## src/rtl/ugt_share_arbiter.sv

```systemverilog
// Round-robin arbiter sharing one unsigned greater-than comparator among N requesters.
// Optional statistics ports are enabled by defining UGT_SHARE_ARBITER_STATS_EN.

module ugt_cmp #(
  parameter int WIDTH = 4
) (
  input  logic [WIDTH-1:0] in0,
  input  logic [WIDTH-1:0] in1,
  output logic             out
);
  assign out = (in0 > in1);
endmodule

module ugt_share_arbiter #(
  parameter int WIDTH = 4,
  parameter int N     = 4,
  parameter int IDW   = 2
) (
  input  logic               CLK,
  input  logic               RESET,
  input  logic [N-1:0]       req_valid,
  input  logic [N*WIDTH-1:0] req_a,
  input  logic [N*WIDTH-1:0] req_b,
  output logic [N-1:0]       req_ready,
  output logic               resp_valid,
  input  logic               resp_ready,
  output logic [IDW-1:0]     resp_id,
  output logic               resp_gt
`ifdef UGT_SHARE_ARBITER_STATS_EN
  ,
  output logic [15:0]        txn_count,
  output logic [N-1:0]       last_grant_onehot
`endif
);

  typedef enum logic [1:0] {
    S_IDLE = 2'd0,
    S_CMP  = 2'd1,
    S_RESP = 2'd2
  } state_t;

  state_t            r_state;
  state_t            w_state_next;

  logic [IDW-1:0]    r_rr_ptr;
  logic [WIDTH-1:0]  r_a;
  logic [WIDTH-1:0]  r_b;
  logic [IDW-1:0]    r_id;
  logic [IDW-1:0]    r_resp_id;
  logic              r_resp_gt;

  logic [WIDTH-1:0]  w_req_a [N];
  logic [WIDTH-1:0]  w_req_b [N];
  logic [IDW-1:0]    w_rot_idx [N];
  logic [N-1:0]      w_rot_valid;

  logic              w_grant_found;
  logic [IDW-1:0]    w_grant_idx;
  logic [N-1:0]      w_grant_onehot;
  logic [N-1:0]      w_req_ready;
  logic              w_resp_valid;
  logic              w_accept;
  logic              w_handshake;
  logic              w_cmp_gt;

  // Unpack operand buses and build the rotated search order starting at r_rr_ptr.
  genvar gi;
  generate
    for (gi = 0; gi < N; gi++) begin : g_lane
      logic [IDW:0] w_sum;
      assign w_req_a[gi] = req_a[gi*WIDTH +: WIDTH];
      assign w_req_b[gi] = req_b[gi*WIDTH +: WIDTH];
      assign w_sum       = {1'b0, r_rr_ptr} + (IDW+1)'(gi);
      assign w_rot_idx[gi] = (w_sum >= (IDW+1)'(N)) ?
                             IDW'(w_sum - (IDW+1)'(N)) : w_sum[IDW-1:0];
      assign w_rot_valid[gi] = req_valid[w_rot_idx[gi]];
    end
  endgenerate

  // Lowest rotation offset with a pending request wins.
  always_comb begin
    w_grant_found = 1'b0;
    w_grant_idx   = '0;
    for (int i = N - 1; i >= 0; i--) begin
      if (w_rot_valid[i]) begin
        w_grant_found = 1'b1;
        w_grant_idx   = w_rot_idx[i];
      end
    end
  end

  always_comb begin
    w_grant_onehot = '0;
    if (w_grant_found) begin
      w_grant_onehot[w_grant_idx] = 1'b1;
    end
  end

  ugt_cmp #(
    .WIDTH (WIDTH)
  ) u_cmp (
    .in0 (r_a),
    .in1 (r_b),
    .out (w_cmp_gt)
  );

  // State register
  always_ff @(posedge CLK) begin
    if (RESET) begin
      r_state <= S_IDLE;
    end else begin
      r_state <= w_state_next;
    end
  end

  // Next-state logic
  always_comb begin
    w_state_next = r_state;
    case (r_state)
      S_IDLE:  if (w_grant_found) w_state_next = S_CMP;
      S_CMP:   w_state_next = S_RESP;
      S_RESP:  if (resp_ready) w_state_next = S_IDLE;
      default: w_state_next = S_IDLE;
    endcase
  end

  // Output logic
  always_comb begin
    w_req_ready  = '0;
    w_resp_valid = 1'b0;
    case (r_state)
      S_IDLE:  if (!RESET) w_req_ready = w_grant_onehot;
      S_RESP:  w_resp_valid = 1'b1;
      default: ;
    endcase
  end

  assign w_accept    = (r_state == S_IDLE) && w_grant_found;
  assign w_handshake = w_resp_valid && resp_ready;

  always_ff @(posedge CLK) begin
    if (RESET) begin
      r_rr_ptr  <= '0;
      r_a       <= '0;
      r_b       <= '0;
      r_id      <= '0;
      r_resp_id <= '0;
      r_resp_gt <= 1'b0;
    end else begin
      if (w_accept) begin
        r_a  <= w_req_a[w_grant_idx];
        r_b  <= w_req_b[w_grant_idx];
        r_id <= w_grant_idx;
      end
      if (r_state == S_CMP) begin
        r_resp_gt <= w_cmp_gt;
        r_resp_id <= r_id;
      end
      // Priority moves just past the requester that was served.
      if (w_handshake) begin
        r_rr_ptr <= (r_id == IDW'(N - 1)) ? '0 : r_id + IDW'(1);
      end
    end
  end

  assign req_ready  = w_req_ready;
  assign resp_valid = w_resp_valid;
  assign resp_id    = r_resp_id;
  assign resp_gt    = r_resp_gt;

`ifdef UGT_SHARE_ARBITER_STATS_EN
  logic [15:0]  r_txn_count;
  logic [N-1:0] r_last_grant_onehot;

  always_ff @(posedge CLK) begin
    if (RESET) begin
      r_txn_count         <= '0;
      r_last_grant_onehot <= '0;
    end else begin
      if (w_handshake && (r_txn_count != 16'hFFFF)) begin
        r_txn_count <= r_txn_count + 16'd1;
      end
      if (w_accept) begin
        r_last_grant_onehot <= w_grant_onehot;
      end
    end
  end

  assign txn_count         = r_txn_count;
  assign last_grant_onehot = r_last_grant_onehot;
`endif

endmodule

```

## config.mk

```make
export PLATFORM = asap7
export DESIGN_NAME = ugt_share_arbiter
export DESIGN_NICKNAME = d
export VERILOG_FILES = /design/src/rtl/ugt_share_arbiter.sv
export SDC_FILE = /design/constraint.sdc
export NUM_CORES = 1
export LEC_CHECK = 0
export BUFFER_PORTS_ARGS = -buffer_cell BUFx2_ASAP7_75t_R
export CAP_MARGIN = 20
export CORE_UTILIZATION = 55
export CORNER = WC
export CTS_CLUSTER_SIZE = 8
export DETAILED_ROUTE_END_ITERATION = 10
export GPL_TIMING_DRIVEN = 0
export PLACE_DENSITY_LB_ADDON = 0.25
export SYNTH_ARGS = -nofsm -noshare
export SYNTH_HDL_FRONTEND = slang
export SYNTH_HIERARCHICAL = 1
export SYNTH_MINIMUM_KEEP_SIZE = 0
export SYNTH_SLANG_ARGS = --single-unit
```

## constraint.sdc

```tcl
# times in ps, capacitances in fF
create_clock -name CLK -period 690 [get_ports CLK]
set_clock_uncertainty 20 [all_clocks]
set_input_delay 69 -clock CLK [delete_from_list [all_inputs] [get_ports CLK]]
set_output_delay 69 -clock CLK [all_outputs]
set_load 2 [all_outputs]
```

Yosys cells after proc, flatten, opt, wreduce, memory -nomap -nowiden
Index checks and enable logic that the tools add are counted.

Logic and storage cells: 74. Output and inout bits: 8. Bits in writable memories: 0. Flip-flop bits (word level): 17. Input port bits: 39. Bits in read-only memories: 0. Memories: 0. Bits in latches: 0.

Multiply operators: 0. Reductions and logical operators: 5. Eq/ne operators: 5. Shifts and indexed selects: 0. Add/subtract/negate cells: 8. Bitwise gates (word level): 1. $lt $le $gt $ge: 12. Div/mod/pow operators: 0. Muxes and demuxes: 36.

Operators by type and width (count): 2-to-1 mux 4 bit (7); 2-to-1 mux 2 bit (11); binary-select mux 4 bit (select 2 bit) (2); < comparator 2 x 3 -> 1 bit (second input constant) (5); >= comparator 3 bit (second input constant) (4); 2-to-1 mux 1 bit (10); binary-select mux 1 bit (select 2 bit) (4); subtractor 2 x 1 -> 2 bit (second input constant) (4); adder 2 x 2 -> 3 bit (second input constant) (2); one-hot mux 2 bit (3 select lines) (1); equality test 2 bit (second input constant) (2); greater-than comparator 4 bit (1); != test 2 bit (second input constant) (2); adder 2 x 1 -> 3 bit (second input constant) (1); >= comparator 2 x 3 -> 1 bit (second input constant) (1); logical AND 1 bit (3); inverter 2 -> 3 bit (1); adder 2 x 1 -> 2 bit (second input constant) (1); demux 1 bit (select 2 bit) (1); equality test 2 x 1 -> 1 bit (second input constant) (1); >= comparator 2 x 1 -> 1 bit (second input constant) (1); logical NOT 2 bit (1); AND reduction 2 bit (1).

Logic depth before layout (Yosys ltp)
Gate-level depths: netlist (run 1).

Word-level depth: 16. Depth in mapped cells: 8. Gate-level depth less buffers: 5.

Modules after synthesis
Netlist (run 1), hierarchy kept.

Modules (own cells, without submodules): ugt_share_arbiter (area each 17.394 um^2, sequential area each 4.957 um^2, instances 1, cells an instance 141); ugt_cmp (area each 0.860 um^2, sequential area each 0.000 um^2, instances 1, cells an instance 9).

Worst setup path after synthesis (run 1)
Ideal clock, no wire load.

Path kind: input to output. Start: input port req_valid[2]. End: output port req_ready[0]. Buffers on the path: 3. Stages on the path: 8. Setup slack: 262.9 ps. Data required time: 601.0 ps. Data arrival time: 338.1 ps. Cell sequence: BUFx6f > OR4x1 > AND3x2 > AND2x4 > BUFx12f > BUFx3 > NAND2x1 > NOR2x1.

Word-level cells in the longest chain between the ends: 13. Elaborated cells on any way between the ends: 24. Classes of those cells: order compare: 2; mux: 21; reduce/logical: 1.

RTL lines: start: declaration (RTL line 21) `input logic [N-1:0] req_valid,`; binary-select mux 1 bit (select 2 bit) (RTL line 76) `assign w_rot_valid[gi] = req_valid[w_rot_idx[gi]];`; 2-to-1 mux 1 bit (implied by the code) (RTL line 76); 2-to-1 mux 2 bit (4 in a row) (RTL line 85) `if (w_rot_valid[i]) begin`; < comparator 2 x 3 -> 1 bit (implied by the code) or >= comparator 2 x 1 -> 1 bit (tied branches) (RTL line 95) `w_grant_onehot[w_grant_idx] = 1'b1;`; logical AND 1 bit (implied by the code) (RTL line 95); 2-to-1 mux 1 bit (implied by the code) (RTL line 95); demux 1 bit (select 2 bit) (RTL line 95); 2-to-1 mux 4 bit (*) (RTL line 94) `if (w_grant_found) begin`; 2-to-1 mux 4 bit (*) (RTL line 132) `S_IDLE: if (!RESET) w_req_ready = w_grant_onehot;`; 2-to-1 mux 4 bit (*) (RTL line 131) `case (r_state)`; end: declaration (RTL line 24) `output logic [N-1:0] req_ready,`.

Every way passes the cells marked *; elsewhere a longest branch is shown, timed or not. The select of a mux whose other input is x is not followed.

Worst setup path after layout (run 1)
Start: register r_rr_ptr[1]. End: output port req_ready[1].

Word-level cells in the longest chain between the ends: 16. Elaborated cells on any way between the ends: 39. Classes of those cells: add/sub: 7; order compare: 6; mux: 25; reduce/logical: 1.

RTL lines: start: declaration (RTL line 45) `logic [IDW-1:0] r_rr_ptr;`; start signal: assignment (RTL line 161) `r_rr_ptr <= (r_id == IDW'(N - 1)) ? '0 : r_id + IDW'(1);`; adder 2 x 2 -> 3 bit (RTL line 73) `assign w_sum = {1'b0, r_rr_ptr} + (IDW+1)'(gi);`; >= comparator 3 bit or subtractor 2 x 1 -> 2 bit (tied branches) (RTL line 74, 75); 2-to-1 mux 2 bit (RTL line 74) `assign w_rot_idx[gi] = (w_sum >= (IDW+1)'(N)) ?`; binary-select mux 1 bit (select 2 bit) (RTL line 76); 2-to-1 mux 1 bit (implied by the code) (RTL line 76); 2-to-1 mux 2 bit (4 in a row) (RTL line 85); < comparator 2 x 3 -> 1 bit (implied by the code) or >= comparator 2 x 1 -> 1 bit (tied branches) (RTL line 95); logical AND 1 bit (implied by the code) (RTL line 95); 2-to-1 mux 1 bit (implied by the code) (RTL line 95); demux 1 bit (select 2 bit) (RTL line 95); 2-to-1 mux 4 bit (*) (RTL line 94); 2-to-1 mux 4 bit (*) (RTL line 132); 2-to-1 mux 4 bit (*) (RTL line 131).

Marks and branches as above.

==> results.cfg, run 1 <==
[outcome]
status = complete, no violations

[final_layout]
fin_nets = 240
final_cell_mix = BUFx2, OA211x2, INVx1
fin_area_um2 = 23.3
syn_to_final_growth_pct = 27.4
stdcell_count = 242
n_antenna_cell = 0
post-route-util_pct = 71.7
final_common_cell = BUFx2
drive_gt1_share_pct = 56.0

[clock_network]
post_cts_resized = 0
clock_sinks = 17
htree_levels = 1
clkSlewWorstSetupHoldPaths_ps = 50
clock_latency_ps = 67
cts_setup_buffers = 0
cts_made_buffers = 3
cts_tree = done
cts_buffer_depth = 2
cts-root-buf = BUFx2

[synth]
synthesis.yosys.warnings = 33
synth_top_cell_by_area = DFFHQNx1
syn_inst = 150
synth_area_per_cell_um2 = 0.122
synth.top_cell.area_share_pct = 27.2
ys_types = 31
synth_seq_cells = 17
netlist_area_um2 = 18.3
synth.yosys.seq_area_share_pct = 27.2
synth_fp_nets = 189
synth_area_leaders = DFFHQNx1, OA211x2, AO221x1, INVx1, AO32x1

[worst_setup_path]
arrival_ps = 464
critPathCaptureType = output pin
path_class = flop to output pin
reg2regPathDepth = 6
r2r_start = r_rr_ptr[1]
reg2reg_to = r_a[2]
cp_max_fo = 9
critical_path.max_stage_delay_ps = 117
crit_slowest_cell = DFFHQNx1
start_kind = flop
path_cells = INVx1 -> AOI211x1 -> OA21x2 -> AND3x1 -> BUFx2
required_ps = 601
rrSetupSlack_ps = 248

[floorplanning]
dieArea_um2 = 60.2
die_w_um = 7.76
io_pins = 47
rows = 21
coreArea_um2 = 32.5
start_util_pct = 56.2
die_h_um = 7.76

[detailed_routing]
via_per_inst = 6.90
wl_per_cell_um = 1.68
num_vias = 1671
final_antenna_net_count = 0
drc = 0
drt-total-wl_um = 406
drtIter0Drc = 42
firstDrtPassIters = 4

[placed_design]
placed_area_um2 = 22.8
placedCellCount = 237
gp_congestion = 0.505
dpl.hpwl_um = 339
dp_slack_ps = 206
port_buffers = 45

[job]
drv_cap = 0

[timing]
setup_viol = 0
rsz0062_at_grt = no
drv_slew = 0
relSlewSlack_pct = 58.5
setup_tns_ps = 0
period_needed_ps = 553
hold_viol = 0
min_period_over_period_pct = 80.1
fmaxAchievable_mhz = 1810
worst_slack_ps = 137
tightestPinTransition_ps = 133

[hold_path]
worstHoldStart = RESET
hp-class = input port to flop
hold-path-cell-count = 3
worstHoldEndpoint = r_state[1]

[power_and_ir_drop]
power.leakage_nw = 277
vdd_ir_drop_max_v = 0.00237
powerDensity_nw_per_um2 = 3080

[global_route]
grt_pass1_vias = 1586
grt.total_usage_pct = 8.63
overflow = 0
grt_max_degree = 11
grt_pass1_wl_um = 668
==> how the worst max path moves through the flow <==
| stage | from | to | slack [ps] | cells after the start |
|---|---|---|---|---|
| global route | r_rr_ptr[1] | req_ready[1] | 120 | 5 |
| finish | r_rr_ptr[1] | req_ready[1] | 137 | 5 |
| global placement | req_valid[3] | req_ready[0] | 208 | 9 |
| detailed placement | req_valid[3] | req_ready[0] | 206 | 9 |
| floorplan | req_valid[2] | req_ready[0] | 263 | 8 |
| CTS | r_rr_ptr[1] | req_ready[1] | 140 | 5 |
==> where the power goes <==
part           internal, W  switching (W)
Combinational    0.0000151      0.0000121
Clock           0.00000824     0.00000728
Sequential       0.0000272     0.00000133
Total            0.0000506      0.0000207
==> cell type report <==
type | count | area (um2)
fill | 188 | 9.20
tap | 42 | 1.22
clock buffer | 4 | 0.423
buffer | 15 | 1.37
multi-input combinational | 93 | 10.8
timing repair buffer | 46 | 3.35
sequential | 17 | 4.96
inverter | 25 | 1.14
==> cells in the mapped netlist <==
cell,count
AO22x1,3
AO32x1,8
BUFx12f,1
AND3x2,1
AO21x1,8
OA222x2,1
XOR2x2,1
AOI211x1,1
AO221x2,1
DFFHQNx1,17
OA21x2,2
AOI21x1,1
NAND2x1,6
OR3x1,1
BUFx3,1
NOR2x1,2
AO221x1,9
OAI21x1,3
NAND3x1,1
OAI22x1,1
OR2x2,1
AOI221x1,1
BUFx6f,1
INVx1,22
OA211x2,33
OR4x1,1
AND2x4,1
AND3x1,3
INVx2,3
BUFx2,12
AND2x2,3
==> routing by layer <==
metal | up-vias | routed length (um) | global-route usage [%] | share of wire [%]
M7 | - | 0 | 0 | 0
M6 | 0 | 0 | 0 | 0
M5 | 0 | 25 | 3.71 | 6.2
M4 | 28 | 40 | 3.22 | 9.9
M3 | 115 | 201 | 18.5 | 50
M2 | 860 | 139 | 16.6 | 34
M1 | 668 | - | - | -
==> worst max-delay path: cells and delay by family, from the launching register on <==
kind	cells	cell delay, ps
and+or+nand+nor	1	39
buffers and inverters	2	95
AOI/OAI and AO/OA	2	144
DFF	1	117
==> repair_timing <==
action / CTS / global route
hold endpoints to repair: 1 / 0
endpoints found under the setup margin: 0 / 0
hold buffers: 1 / 0
==> flip-flops by register name, indices dropped and copies added (netlist names) <==
signal,flops
r_a,4
r_b,4
r_id,2
r_rr_ptr,2
r_state,2
resp_id,2
resp_gt,1
==> metrics by stage <==
step / total power (W) / hold slack (ps)
final: 0.0000715 / 11.4
after detailed placement: 0.0000568 / 69.3
after CTS: 0.0000717 / 10.9
after floorplan: 0.0000506 / 40.3
after global placement: 0.0000563 / 67.1
after global routing: 0.0000738 / 7.55
==> kinds of logic (layout without fill, tap and decap cells) <==
family | after synthesis | after routing | share of synthesized area, %
compound gates | 72 | 72 | 47.8
buf+inv | 40 | 90 | 13.7
simple gates | 20 | 20 | 10.5
flops | 17 | 17 | 27.2
xor+xnor | 1 | 1 | 0.879
(Power assumes the default switching activity.)
==> run 2, diff against run 1 <==
--- a/config.mk
+++ b/config.mk
@@ -7,7 +7,7 @@
 export LEC_CHECK = 0
 export BUFFER_PORTS_ARGS = -buffer_cell BUFx2_ASAP7_75t_R
 export CAP_MARGIN = 20
-export CORE_UTILIZATION = 55
+export CORE_UTILIZATION = 46
 export CORNER = WC
 export CTS_CLUSTER_SIZE = 8
 export DETAILED_ROUTE_END_ITERATION = 10
==> constraint.sdc (replaced) <==
# times in ps, capacitances in fF
create_clock -name CLK -period 505 [get_ports CLK]
set_clock_uncertainty 20 [all_clocks]
set_input_delay 50.5 -clock CLK [delete_from_list [all_inputs] [get_ports CLK]]
set_output_delay 50.5 -clock CLK [all_outputs]
set_load 2 [all_outputs]
==> run 2 against run 1 <==
Power rose by 30%. Worst setup slack worse by 120 ps. Sequential cell count stayed put. Sequential power up 36%. Routed wire length grew 0.25%. Combinational power increased by 40%. Clock power hardly changed. Critical path type unchanged. Highest routed layer unchanged. Cell area is 1.9% higher. Core utilization is 11 points lower.
==> results.cfg, run 2 (synthesis results as in run 1) <==
[final_layout]
largest_registers = r_a x4, r_b x4
fillers = 240
drive_gt1_share_pct = 57.6
fin_nets = 245
final_cell_mix = BUFx2, OA211x2, INVx1
n_antenna_cell = 0
multi_input_area_um2 = 10.8
seq_area_um2 = 4.96
post-route-util_pct = 60.9
stdcell_count = 251
syn_to_final_growth_pct = 29.9
final_common_cell = BUFx2

[hold_path]
hold-path-cell-count = 3
worstHoldEndpoint = r_state[1]
worstHoldStart = resp_ready
hp-class = input port to flop

[floorplanning]
dieArea_um2 = 68.9
die_h_um = 8.30
io_pins = 47
start_util_pct = 46.9
rows = 23
die_w_um = 8.30
coreArea_um2 = 38.9

[power_and_ir_drop]
vdd_ir_drop_max_v = 0.00145
swShare_pct = 30.1
p_seq_share_pct = 41.9
power.leakage_nw = 284
p_comb_share_pct = 41.1
p_switching_w = 0.0000280
clkPwrFrac_pct = 17.0
powerDensity_nw_per_um2 = 3930
internal-power_w = 0.0000648

[timing]
hold_viol = 0
min_period_over_period_pct = 96.5
period_needed_ps = 487
rsz0062_at_grt = no
worst_slack_ps = 17.8
setup_tns_ps = 0
setup_viol = 0
tightestPinTransition_ps = 141
drv_slew = 0
fmaxAchievable_mhz = 2050
relSlewSlack_pct = 56.0

[worst_setup_path]
start_kind = flop
cp_max_fo = 10
reg2regPathDepth = 7
r2r_start = r_rr_ptr[1]
critPathCaptureType = output pin
arrival_ps = 417
required_ps = 435
path_class = flop to output pin
crit_start = r_state[1]
reg2reg_to = r_b[3]
rrSetupSlack_ps = 76

[detailed_routing]
num_vias = 1675
wl_m3_um = 193
drtIter0Drc = 54
final_antenna_net_count = 0
wl_per_cell_um = 1.62
drt-total-wl_um = 407
wl_m2_um = 147
dr_wl_m4_um = 38
firstDrtPassIters = 3
drc = 0
via_per_inst = 6.67

[clock_network]
cts_made_buffers = 3
cts_buffer_depth = 2
clock_latency_ps = 65
clkSlewWorstSetupHoldPaths_ps = 46
cts-root-buf = BUFx2
cts_tree = done
htree_levels = 1
clock_sinks = 17

[global_route]
grt_pass1_vias = 1660
grt.total_usage_pct = 7.61
grt_max_degree = 11
overflow = 0
grt_pass1_wl_um = 683

[placed_design]
placedCellCount = 241
dpl.hpwl_um = 333
port_buffers = 45
dp_slack_ps = 56.3
gp_congestion = 0.470

[outcome]
status = complete, no violations

[job]
drv_cap = 0
[run 2: cell count changes in the layout (fill, tap and decap cells not counted)]
cell,change
BUFx2,+4
BUFx10,-1
BUFx3,+1
BUFx6f,+1
INVx1,-1
INVx2,+1
[run 2: final cells by class]
class	instances	area share, %
buffer	15	6.09
clock buffer	4	1.23
inverter	25	4.86
multi-input combinational	93	45.5
sequential	17	20.9
tap	46	5.66
timing repair buffer	51	15.7
[run 2: worst max path at each step]
stage / depth (start not counted) / slack (ps) / end
floorplan: 6 / 100 / r_a[2]
global placement: 9 / 58 / req_ready[0]
detailed placement: 9 / 56 / req_ready[0]
CTS: 7 / 2 / req_ready[1]
global route: 7 / 5 / req_ready[1]
finish: 7 / 18 / req_ready[1]
[run 2: worst max-delay path: stages (launching register included)]
cell and delay, ps:
DFFHQNx1 88, BUFx6f 36, AND3x2 49, AND2x4 36, BUFx12f 26, BUFx3 38, AND3x1 44, BUFx2 34
[run 2: power by group through the flow]
stage / sequential (W) / combinational [W] / clock (W)
after floorplan: 0.0000401 / 0.0000289 / 0
after global placement: 0.0000403 / 0.0000366 / 0
after detailed placement: 0.0000405 / 0.0000371 / 0
after CTS: 0.0000390 / 0.0000380 / 0.0000159
after global routing: 0.0000392 / 0.0000402 / 0.0000170
final: 0.0000390 / 0.0000383 / 0.0000158
[run 2: what timing repair did]
item                                   CTS  global route
hold buffers                             2             0
resized for setup                        1             2
endpoints found under the hold margin    1             0
setup buffers                            4             0
setup endpoints to repair                3             4
pin swaps                                1             0
[run 2: metal layers]
metal	GRT usage, %	part of all wire (%)	vias up
M3	15.3	47	111
M6	0	0	0
M1	-	-	678
M5	4.04	6.9	0
M4	2.38	9.3	29
M7	0	0	-
M2	15.5	36	857
[run 2: through the flow]
step                      cell area (um2)  power (W)  hold slack [ps]
after floorplan                      18.3  0.0000690             21.8
after global routing                 23.7  0.0000964             2.03
after CTS                            23.6  0.0000929             4.47
after global placement               22.9  0.0000769             48.6
final                                23.7  0.0000931             6.27
after detailed placement             22.9  0.0000775             49.4
